**src/rtl/train_seq_pkg.sv**
```systemverilog
// Shared definitions for the training-loop sequencer.
//   state_t      : FSM state encoding
//   DEF_*        : default widths and phase timeout used by train_sequencer
package train_seq_pkg;

    localparam int DEF_EPOCH_W = 8;
    localparam int DEF_FINAL_W = 23;
    localparam int DEF_TIMEOUT = 64;

    typedef enum logic [2:0] {
        S_IDLE,
        S_CLEAR,
        S_FWD,
        S_EVAL,
        S_BWD,
        S_UPD,
        S_ERR,
        S_DONE
    } state_t;

endpackage

```
**src/rtl/train_sequencer_phase_timer.sv**
```systemverilog
// phase_timer: cycle counter for the forward/backprop phases.
//   clk_i, rst_i : clock, async active-low reset
//   clr_i        : force count to zero (priority over en_i)
//   en_i         : count one cycle spent in the phase
//   expired_o    : current cycle is the TIMEOUT-th cycle of the phase
module phase_timer #(
    parameter int TIMEOUT = 64
) (
    input  logic clk_i,
    input  logic rst_i,
    input  logic clr_i,
    input  logic en_i,
    output logic expired_o
);

    localparam int W = $clog2(TIMEOUT + 1);

    logic [W-1:0] cnt;

    // Count holds the number of completed phase cycles, so it equals
    // TIMEOUT-1 during the last permitted cycle; the FSM leaves on that edge.
    assign expired_o = (cnt == W'(TIMEOUT - 1));

    always_ff @(posedge clk_i or negedge rst_i) begin
        if (!rst_i) begin
            cnt <= '0;
        end else if (clr_i) begin
            cnt <= '0;
        end else if (en_i && !expired_o) begin
            cnt <= cnt + W'(1);
        end
    end

endmodule

```
**src/rtl/train_sequencer.sv**
```systemverilog
// train_sequencer: epoch loop controller for the 4-2-1 training datapath.
// Runs CLEAR -> FWD -> EVAL -> BWD -> UPD per epoch until convergence,
// budget exhaustion, phase timeout or abort.
//   clk_i, rst_i          : clock, async active-low reset
//   start_i, abort_i      : run request (IDLE only) / synchronous abort
//   epochs_i, target_i,
//   thresh_i              : run configuration, latched on accepted start
//   final_i               : output-neuron result, compared in EVAL
//   f_end_i, b_end_i      : forward / backprop completion levels
//   zero_o                : one-cycle accumulator clear
//   f0_pass_o, f1_pass_o  : forward pass on initial / updated weights
//   b_pass_o              : backprop enable
//   busy_o, done_o        : run active / one-cycle completion pulse
//   converged_o, timeout_o: run termination reason
//   epoch_o               : completed-epoch count
module train_sequencer
    import train_seq_pkg::*;
#(
    parameter int EPOCH_W = DEF_EPOCH_W,
    parameter int FINAL_W = DEF_FINAL_W,
    parameter int TIMEOUT = DEF_TIMEOUT
) (
    input  logic               clk_i,
    input  logic               rst_i,
    input  logic               start_i,
    input  logic               abort_i,
    input  logic [EPOCH_W-1:0] epochs_i,
    input  logic [FINAL_W-1:0] target_i,
    input  logic [FINAL_W-1:0] thresh_i,
    input  logic [FINAL_W-1:0] final_i,
    input  logic               f_end_i,
    input  logic               b_end_i,
    output logic               zero_o,
    output logic               f0_pass_o,
    output logic               f1_pass_o,
    output logic               b_pass_o,
    output logic               busy_o,
    output logic               done_o,
    output logic               converged_o,
    output logic               timeout_o,
    output logic [EPOCH_W-1:0] epoch_o
);

    state_t             state, nxt;
    logic [EPOCH_W-1:0] epochs_q;
    logic [EPOCH_W-1:0] epoch_inc;
    logic [FINAL_W-1:0] target_q;
    logic [FINAL_W-1:0] thresh_q;
    logic               first;
    logic               in_phase;
    logic               expired;
    logic               conv_hit;
    logic               start_ok;
    logic [FINAL_W:0]   sub;
    logic [FINAL_W:0]   mag;

    // One extra bit keeps the sign of final - target; the magnitude of a
    // difference of two FINAL_W-bit values always fits in FINAL_W+1 bits.
    assign sub       = {1'b0, final_i} - {1'b0, target_q};
    assign mag       = sub[FINAL_W] ? -sub : sub;
    assign conv_hit  = (mag <= {1'b0, thresh_q});
    assign epoch_inc = epoch_o + EPOCH_W'(1);
    assign in_phase  = (state == S_FWD) || (state == S_BWD);
    assign start_ok  = (state == S_IDLE) && start_i && !abort_i;

    // Timer is held at zero outside the phases, so it starts fresh on
    // every FWD/BWD entry.
    phase_timer #(.TIMEOUT(TIMEOUT)) u_timer (
        .clk_i     (clk_i),
        .rst_i     (rst_i),
        .clr_i     (!in_phase),
        .en_i      (in_phase),
        .expired_o (expired)
    );

    always_comb begin
        nxt = state;
        if (abort_i && state != S_IDLE) begin
            nxt = S_IDLE;
        end else begin
            case (state)
                S_IDLE:  if (start_ok) nxt = (epochs_i == '0) ? S_DONE : S_CLEAR;
                S_CLEAR: nxt = S_FWD;
                // End signal beats a coincident timeout.
                S_FWD:   if (f_end_i) nxt = S_EVAL; else if (expired) nxt = S_ERR;
                S_EVAL:  nxt = conv_hit ? S_DONE : S_BWD;
                S_BWD:   if (b_end_i) nxt = S_UPD; else if (expired) nxt = S_ERR;
                S_UPD:   nxt = (epoch_inc == epochs_q) ? S_DONE : S_CLEAR;
                S_ERR:   nxt = S_DONE;
                S_DONE:  nxt = S_IDLE;
                default: nxt = S_IDLE;
            endcase
        end
    end

    // Outputs are registered from the next state so each one is aligned
    // with the state it belongs to.
    always_ff @(posedge clk_i or negedge rst_i) begin
        if (!rst_i) begin
            state       <= S_IDLE;
            epochs_q    <= '0;
            target_q    <= '0;
            thresh_q    <= '0;
            first       <= 1'b0;
            epoch_o     <= '0;
            converged_o <= 1'b0;
            timeout_o   <= 1'b0;
            zero_o      <= 1'b0;
            f0_pass_o   <= 1'b0;
            f1_pass_o   <= 1'b0;
            b_pass_o    <= 1'b0;
            busy_o      <= 1'b0;
            done_o      <= 1'b0;
        end else begin
            state <= nxt;
            if (start_ok) begin
                epochs_q    <= epochs_i;
                target_q    <= target_i;
                thresh_q    <= thresh_i;
                epoch_o     <= '0;
                converged_o <= 1'b0;
                timeout_o   <= 1'b0;
                first       <= 1'b1;
            end
            if (state == S_UPD && nxt != S_IDLE) begin
                epoch_o <= epoch_inc;
                first   <= 1'b0;
            end
            if (state == S_EVAL && nxt == S_DONE) converged_o <= 1'b1;
            if (nxt == S_ERR)                     timeout_o   <= 1'b1;
            zero_o    <= (nxt == S_CLEAR);
            f0_pass_o <= (nxt == S_FWD) && first;
            f1_pass_o <= (nxt == S_FWD) && !first;
            b_pass_o  <= (nxt == S_BWD);
            busy_o    <= (nxt != S_IDLE);
            done_o    <= (nxt == S_DONE);
        end
    end

endmodule

```
**config.mk**
```make
export PLATFORM = ihp-sg13g2
export DESIGN_NAME = train_sequencer
export DESIGN_NICKNAME = d
export VERILOG_FILES = /design/src/rtl/train_seq_pkg.sv /design/src/rtl/train_sequencer_phase_timer.sv /design/src/rtl/train_sequencer.sv
export SDC_FILE = /design/constraint.sdc
export NUM_CORES = 1
export LEC_CHECK = 0
export ABC_AREA = 1
export BUFFER_PORTS_ARGS = -buffer_cell sg13g2_buf_2
export CORE_UTILIZATION = 40
export CTS_CLUSTER_DIAMETER = 50
export CTS_CLUSTER_SIZE = 5
export DETAILED_ROUTE_END_ITERATION = 8
export GPL_ROUTABILITY_DRIVEN = 1
export GPL_TIMING_DRIVEN = 0
export SLEW_MARGIN = 20
export SYNTH_ARGS = -nofsm -noshare
export SYNTH_HDL_FRONTEND = slang
export SYNTH_SLANG_ARGS = --single-unit
export TNS_END_PERCENT = 10
```
**constraint.sdc**
```tcl
create_clock -name clk_i -period 3.6 [get_ports clk_i]
set_input_delay 0.36 -clock clk_i [delete_from_list [all_inputs] [get_ports clk_i]]
set_output_delay 0.36 -clock clk_i [all_outputs]
set_load 0.005 [all_outputs]
```
* Yosys cells after proc, flatten, opt, wreduce, memory -nomap -nowiden
Cells that the tools add are included.
Storage, ports and cells: input port bits 83, word-level logic and storage cells 73, output and inout bits 16, register bits 81
Cells by class: add/sub/neg operators 4, $lt $le $gt $ge 1, multiplexer cells 19, reduce and logical (&&, ||, !) cells 19, equal/unequal tests 15
Operators with widths (count):
- $le 24x23->1 | 1
- $mux 24 | 1
- $neg 24->24 | 1
- $pmux 3 s8 | 1
- $sub 23x23->24 | 1
- $eq 3x3->1 const B | 7
- $mux 3 | 7
- $mux 8 | 2
- $mux 7 | 2
- $eq 3x2->1 const B | 3
- $add 8x1->8 const B | 1
- $eq 8x8->1 | 1
- $logic_and 1x1->1 | 8
- $logic_not 8->1 | 1
- $add 7x1->7 const B | 1
- $eq 7x6->1 const B | 1
- $eq 3x1->1 const B | 2
- $reduce_bool 2->1 | 3
- $reduce_bool 3->1 | 2
- $mux 1 | 5
- $logic_not 1->1 | 3
- $logic_not 3->1 | 1
- $mux 2 | 1
- $ne 2x1->1 const B | 1
- $logic_or 1x1->1 | 1

* Longest topological paths before layout
Gate-level depths: netlist of the first run.
depth after elaboration 10, gate-level depth with buffers 49, mapped depth without buffers 48

* By module
A second synthesis of the first run with hierarchy kept.
Unflattened totals: cells, all modules 773, area, all modules 10222.3 sq um
Modules (own cells, without submodules):
- train_sequencer | area each 9503.8 sq um, cells each 719, instances 1, seq. area each 3625.2 sq um
- phase_timer | area each 718.5 sq um, cells each 54, instances 1, seq. area each 342.9 sq um

* Worst setup path before layout of the first run
OpenSTA, ideal clock, no wires.
kind input port to flip-flop, from input final_i[0], to register epoch_o[0], stages on the path 37, library setup time 0.121 ns, required time 3.479 ns, arrival 3.307 ns, buffers on the path 1, path slack 0.173 ns, cell sequence nor2_2 > o21ai_1 > nand2_1 > nand2_2 > nand2_2 > o21ai_1 > xnor2_1 > nand2_2 > nand2b_2 > nand2b_1 > nand2b_1 > nand2b_2 > or2_1 > nand2b_1 > or2_1 > nand2b_2 > nor2_2 > nand3_1 > nand2_2 > nand3_1 > nand2_1 > xor2_1 > nor2_1 > nand2b_2 > nor3_2 > nand2_1 > nand2_1 > nand2_2 > nand2_2 > nand2_2 > nand2_2 > nand2_2 > nand2_2 > nand3_1 > buf_4 > nand3b_1 > nand2_1
On the way: word-level cells in the longest chain between the ends 10, elaborated cells between the ends (all ways) 11, classes of those cells add/sub: 2; order compare: 1; mux: 5; reduce/logical: 3
RTL lines:
- from (decl) | RTL line train_sequencer.sv:30 | input logic [FINAL_W-1:0] final_i,
- $sub 23x23->24 (*) | RTL line train_sequencer.sv:59 | assign sub = {1'b0, final_i} - {1'b0, target_q};
- $neg 24->24 | RTL line train_sequencer.sv:60 | assign mag = sub[FINAL_W] ? -sub : sub;
- $mux 24 (*) | RTL line train_sequencer.sv:60
- $le 24x23->1 (*) | RTL line train_sequencer.sv:61 | assign conv_hit = (mag <= {1'b0, thresh_q});
- $mux 2 (*) | RTL line train_sequencer.sv:86 | S_EVAL: nxt = conv_hit ? S_DONE : S_BWD;
- $pmux 3 s8 (*) | RTL line train_sequencer.sv:81 | case (state)
- $mux 3 (*) | RTL line train_sequencer.sv:78 | if (abort_i && state != S_IDLE) begin
- $reduce_bool 3->1 (*) | RTL line train_sequencer.sv:125 | if (state == S_UPD && nxt != S_IDLE) begin
- $logic_and 1x1->1 (*) | RTL line train_sequencer.sv:125
- $mux 8 or $reduce_bool 2->1 (tied branches)
- to (signal assigned) | RTL line train_sequencer.sv:126 | epoch_o <= epoch_inc;
- to (decl) | RTL line train_sequencer.sv:41 | output logic [EPOCH_W-1:0] epoch_o
Mark *: on every way between the ends. The rest lies on a longest branch, timed or not. A chain may end at the register's enable or synchronous reset.

* Worst setup path in the final report of the first run
from register target_q[0], to register epoch_o[5]
On the way: word-level cells in the longest chain between the ends 10, elaborated cells between the ends (all ways) 11, classes of those cells add/sub: 2; order compare: 1; mux: 5; reduce/logical: 3
RTL lines:
- from (decl) | RTL line train_sequencer.sv:47 | logic [FINAL_W-1:0] target_q;
- from (signal assigned) | RTL line train_sequencer.sv:118 | target_q <= target_i;
- $sub 23x23->24 (*) | RTL line train_sequencer.sv:59
- $neg 24->24 | RTL line train_sequencer.sv:60
- $mux 24 (*) | RTL line train_sequencer.sv:60
- $le 24x23->1 (*) | RTL line train_sequencer.sv:61
- $mux 2 (*) | RTL line train_sequencer.sv:86
- $pmux 3 s8 (*) | RTL line train_sequencer.sv:81
- $mux 3 (*) | RTL line train_sequencer.sv:78
- $reduce_bool 3->1 (*) | RTL line train_sequencer.sv:125
- $logic_and 1x1->1 (*) | RTL line train_sequencer.sv:125
- $mux 8 or $reduce_bool 2->1 (tied branches)
Marks and branches as above.

==> results of run 1 <==
## per-stage QoR
step | power, mW | instances | cell area (um2) | utilization, % | worst slack [ns]
finish | 5.38 | 964 | 12600 | 52.1 | -0.238
CTS | 5.23 | 949 | 12400 | 51.3 | -0.161
detailed placement | 3.95 | 839 | 10900 | 45.1 | -0.791
global route | 5.73 | 964 | 12600 | 52.1 | -0.605
floorplan | 3.49 | 713 | 9820 | - | 0.173
global placement | 3.88 | 811 | 10700 | 44.3 | -0.427
## where the power goes
group	total, mW	switching [mW]	internal [mW]
registers	1.81	0.138	1.67
logic	2.57	1.36	1.20
clock network	0.998	0.320	0.677
total	5.38	1.82	3.55
## critical path, delay by kind of cell (launching register included)
kind | cells | cell delay [ns]
DFF | 1 | 0.19
buffers and inverters | 6 | 0.44
AOI/OAI and AO/OA | 4 | 0.37
and+or+nand+nor | 30 | 2.46
xor gates and xnor gates | 2 | 0.26
## cell usage after synthesis, drive strengths merged (15+ instances only)
| master | instances |
|---|---|
| xnor2 | 45 |
| nor3 | 18 |
| mux2 | 22 |
| nor2 | 93 |
| nor2b | 16 |
| inv | 92 |
| xor2 | 23 |
| nand3 | 37 |
| a21oi | 49 |
| buf | 15 |
| nand2b | 34 |
| o21ai | 18 |
| dfrbpq | 81 |
| nand2 | 133 |
## layer usage
metal	global-route usage [%]	vias up
Metal5	0	-
Metal4	0.158	0
Metal3	12.8	67
Metal2	19.9	2213
Metal1	-	2812
## state kept, by name (all words and copies together) (netlist names), 3 cells and up
| signal | count |
|---|---|
| u_timer.cnt | 7 |
| epoch_o | 8 |
| epochs_q | 8 |
| thresh_q | 23 |
| target_q | 23 |
| state | 3 |
## cell families after synthesis
group	Yosys count
and+or+nand+nor	354
buffers and inverters	107
AOI/OAI and AO/OA	81
DFF	81
xor gates and xnor gates	68
muxes	22
## path summary, 6_finish.rpt
path,to,slack (ns),depth (start not counted)
max in group asynchronous,thresh_q[17]$_DFFE_PN0P_,2.54,4
max,epoch_o[5]$_DFFE_PN0P_,-0.24,42
max reg2reg,epoch_o[5]$_DFFE_PN0P_,-0.24,42
min in group asynchronous,timeout_o$_DFFE_PN0P_,0.41,2
min reg2reg,u_timer.cnt[1]$_DFFE_PN0P_,0.28,2
min,target_q[3]$_DFFE_PN0P_,0.24,3
## cell type report
class	instances	area (um2)	share of cell area (%)
Buffer	15	140	1.11
Clock inverter	15	81.6	0.648
Inverter	92	515	4.09
Sequential cell	81	3970	31.5
Timing Repair Buffer	219	1870	14.8
Multi-Input combinational cell	525	5280	41.9
Clock buffer	17	749	5.95
## cells in the final DEF, fill, tap and decap left out, types with 5 or more instances in the layout
cell type and count:
a21o_1 5, a21oi_1 48, a22oi_1 8, and2_1 8, buf_1 125, buf_16 17, buf_2 101, buf_8 5
dfrbpq_1 80, inv_1 101, inv_2 5, mux2_1 22, nand2_1 93, nand2_2 40, nand2b_1 27, nand2b_2 7
nand3_1 37, nand3b_1 5, nor2_1 81, nor2_2 12, nor2b_1 13, nor3_1 12, nor3_2 6, nor4_1 5
o21ai_1 18, xnor2_1 45, xor2_1 23
## what timing repair did
action,4_1_cts,5_1_grt
pin swaps,16,35
gates resized for setup,15,20
endpoints found under the setup margin,19,19
setup buffers,78,23
==> impl_metrics.tcl, run 1 <==
set metrics [dict create \
    syn-instance-count 713 \
    fp-row-count 41 \
    finalCritPeriodShare_pct 107 \
    min_period_ns 3.84 \
    routed_wl_mm 22.0 \
    max_stage_delay_ns 0.19 \
    clk_latency_ns 0.30 \
    grt-ovfl-total 0 \
    hpwl_mm 16.9 \
    nFillCells 1433 \
    required_ns 3.78 \
    yosys.area_share.simple_pct 31.0 \
    gp_congestion 0.511 \
    grt_max_degree 17 \
    syn-num-nets 796 \
    status "finished with violations" \
    htree_levels 4 \
    clock-sinks 81 \
    highest_layer "Metal4" \
    synth_ff_type "dfrbpq_1" \
    syn_avg_cell_area_um2 13.8 \
    violations "max-fanout violations, negative setup slack" \
    cap_violations 0 \
    r2r-start "target_q[0]$_DFFE_PN0P_" \
    slowest_stage "dfrbpq_2" \
    path_clk_slew_ns 0.03 \
    drt_iter0_markers 309 \
    ys_ff_latch 81 \
    die_h_um 192 \
    p_leak_nw 797 \
    fin_ws_ns -0.238 \
    yosysWarnings 1 \
    drc_errors 0 \
    hold_buffers 0 \
    cts_buffers 17 \
    ioPinCount 99 \
    via_count 5092 \
    tns_ns -3.35 \
    cts_tree "done" \
    drt_first_pass_iters 4 \
    slew_violations 0 \
    critPathKind "flop to flop" \
    nets 1034 \
    ys_types 31 \
    antenna_found_initial 0 \
    ir_drop_mv 9.26 \
    wl_metal2_mm 12.0 \
    critPathArrivalTime_ns 4.02 \
    cp_max_fo 3 \
    muxShareOfSynthArea_pct 4.07 \
    initial_utilization_pct 40.6 \
    crit_path_end_kind "flop" \
    synth_comb_area_leader "simple AND/OR/NAND/NOR gates" \
    layout-drive-gt1-share_pct 21.0 \
    taps 0 \
    cts.path.max_buffers 2 \
    syn-cell-area_um2 9820 \
    setup.worst_path.start "target_q[0]$_DFFE_PN0P_" \
    synth_compound_area_share_pct 7.87 \
    hold_slack_ns 0.239 \
    area_growth_pct 28.3 \
    wl_metal4_um 624 \
    fanout_violations 1 \
    fmax_ghz 0.261 \
    diodes 0 \
    synth_area_leaders "dfrbpq_1 (40%), nand2_1 (7.3%), xnor2_1 (6.7%)" \
    fin_skew_ns 0.00237 \
    grt_usage_pct 8.04 \
    synth_xor_area_share_pct 10.1 \
    tightest_slew_ns 0.322 \
    synth_top_area_share_pct 40.4 \
    cpMostUsedCell "nand2_2" \
    setup_viol 19 \
    hold_viol_final 0 \
    vias_per_cell 5.28 \
    port_buffers 98 \
    yosysSeqAreaShare_pct 40.4 \
    hold_class "input pin to flop" \
    slew_headroom_pct 87.2 \
    die_area_um2 36700 \
    ant_nets 0 \
    metal3_length_mm 9.38 \
    root_buffer "buf_8" \
    rsz0062_at_grt "yes" \
    powerDensity_nw_per_um2 427 \
    grt_pass1_vias 5248 \
    startpoint_type "flop" \
    avgRoutedWirePerCell_um 22.9 \
    min_from "target_i[3]" \
    die_x_um 192 \
    synth_top_area_cell "dfrbpq_1" \
    grt_first_pass_wirelength_mm 33.2 \
    core_um2 24200 \
]
(Power assumes the default switching activity.)
==> run 2: changes to the inputs <==
- BUFFER_PORTS_ARGS: -buffer_cell sg13g2_buf_2 -> not set
- DONT_BUFFER_PORTS: not set -> 1
==> run 2 against run 1 <==
Net effect:
- the run still ends with max-fanout violations, negative setup slack unresolved
- largest cell class unchanged
- hold slack worse by 0.075 ns
- highest routed layer is now Metal5
- fmax is 1.0% lower
- via count fell by 12%
- count of clock-buffer cells in the layout is the same
- critical endpoint is now epoch_o[0]$_DFFE_PN0P_
==> impl_metrics.tcl, run 2 (synthesized netlist as in run 1, its figures left out) <==
set metrics [dict create \
    status "finished with violations" \
    violations "max-fanout violations, negative setup slack" \
    port_buffers 0 \
    r2r_slack_ns -0.28 \
    required_ns 3.78 \
    startpoint_type "flop" \
    setup_viol 18 \
    diodes 0 \
    initial_utilization_pct 40.6 \
    final_common_cell "inv_1" \
    grt_usage_pct 7.58 \
    final_area_um2 11200 \
    reg.largest.list "target_q x23, thresh_q x23" \
    via_count 4495 \
    ioPinCount 99 \
    slew_headroom_pct 87.5 \
    hold_viol_final 0 \
    fmax_ghz 0.258 \
    hold_buffers 0 \
    gp_congestion 0.520 \
    drt_first_pass_iters 4 \
    hpwl_mm 15.7 \
    cap_violations 0 \
    avgRoutedWirePerCell_um 25.4 \
    timing.rr.end "epoch_o[0]$_DFFE_PN0P_" \
    layout_common_cells "inv_1 (103), nand2_1 (92), nor2_1 (82), dfrbpq_1 (80), buf_1 (64)" \
    max_stage_delay_ns 0.19 \
    r2r-start "target_q[0]$_DFFE_PN0P_" \
    grt_first_pass_wirelength_mm 30.9 \
    placed_cell_area_um2 9920 \
    fin_skew_ns 0.00403 \
    critPathArrivalTime_ns 4.06 \
    wl_metal2_mm 11.0 \
    min_period_ns 3.88 \
    vias_per_cell 5.60 \
    grt_pass1_vias 4540 \
    antenna_found_initial 0 \
    clock-sinks 81 \
    cpMostUsedCell "nand2_2" \
    die_area_um2 36700 \
    taps 0 \
    grt-ovfl-total 0 \
    fin_ws_ns -0.278 \
    rsz0062_at_grt "yes" \
    die_h_um 192 \
    cp_max_fo 8 \
    drc_errors 0 \
    hold_class "input pin to asynchronous set/reset pin" \
    clk_latency_ns 0.30 \
    fanout_violations 1 \
    nets 873 \
    critPathKind "flop to flop" \
    wl_metal4_um 246 \
    root_buffer "buf_8" \
    slew_violations 0 \
    routed_wl_mm 20.4 \
    ant_nets 0 \
    die_x_um 192 \
    core_um2 24200 \
    drt_iter0_markers 187 \
    cts.path.max_buffers 2 \
    slowest_stage "dfrbpq_2" \
    r2r_cells 39 \
    crit_path_end_kind "flop" \
    cts_tree "done" \
    area_growth_pct 14.1 \
    htree_levels 4 \
    layout-drive-gt1-share_pct 11.8 \
    nFillCells 1465 \
    metal3_length_mm 9.11 \
    path_clk_slew_ns 0.03 \
    tightest_slew_ns 0.315 \
    cts_buffers 17 \
    grt_max_degree 82 \
    finalCritPeriodShare_pct 108 \
    fp-row-count 41 \
]
==> run 2: worst max-delay path by stage <==
| stage | from | to | slack, ns |
|---|---|---|---|
| 4_1_cts | target_q[0]$_DFFE_PN0P_ | epoch_o[4]$_DFFE_PN0P_ | -0.15 |
| 5_1_grt | target_q[0]$_DFFE_PN0P_ | epoch_o[2]$_DFFE_PN0P_ | -0.64 |
| 2_1_floorplan | final_i[0] | epoch_o[0]$_DFFE_PN0P_ | 0.17 |
| 3_3_place_gp | final_i[0] | epoch_o[0]$_DFFE_PN0P_ | -0.36 |
| 3_5_place_dp | final_i[0] | epoch_o[1]$_DFFE_PN0P_ | -0.78 |
| 6_report | target_q[0]$_DFFE_PN0P_ | epoch_o[0]$_DFFE_PN0P_ | -0.28 |
==> run 2: final cells by class <==
type	count	area (um2)	area share [%]
Sequential cell	81	3970	35.4
Timing Repair Buffer	59	512	4.57
Clock buffer	17	749	6.69
Inverter	92	512	4.57
Buffer	14	134	1.20
Clock inverter	15	81.6	0.729
Multi-Input combinational cell	525	5250	46.8
==> run 2: per-stage QoR <==
stage	utilization [%]	std cells	TNS, ns	hold slack [ns]	setup slack (ns)
3_5_place_dp	41.0	727	-10.95	0.277	-0.785
6_report	46.3	803	-3.83	0.164	-0.278
2_1_floorplan	-	713	0	0.260	0.173
3_3_place_gp	40.6	713	-4.88	0.274	-0.365
5_1_grt	46.3	803	-10.21	0.144	-0.642
4_1_cts	45.5	782	-1.86	0.156	-0.154
==> run 2: what timing repair did <==
item                                    CTS  global route
pin swaps                                 7            24
endpoints found under the setup margin   19            19
resized for setup                        14            14
setup buffers                            23            25
==> run 2: critical path: cells and delay by family (launching register included) <==
kind	cells	cell delay, ns
compound gates	4	0.49
xor+xnor	2	0.24
buf+inv	7	0.51
flops	1	0.19
simple gates	26	2.36
==> run 2: routing by layer <==
metal / share of wire [%] / global-route usage (%)
Metal4: 1.2 / 0
Metal5: 0.0098 / 0
Metal3: 45 / 12.5
Metal2: 54 / 18.4
Power of run 2 is left out: the tool's default activity adds up to more than one toggle a clock period on the data nets, which glitch-free logic cannot reach.
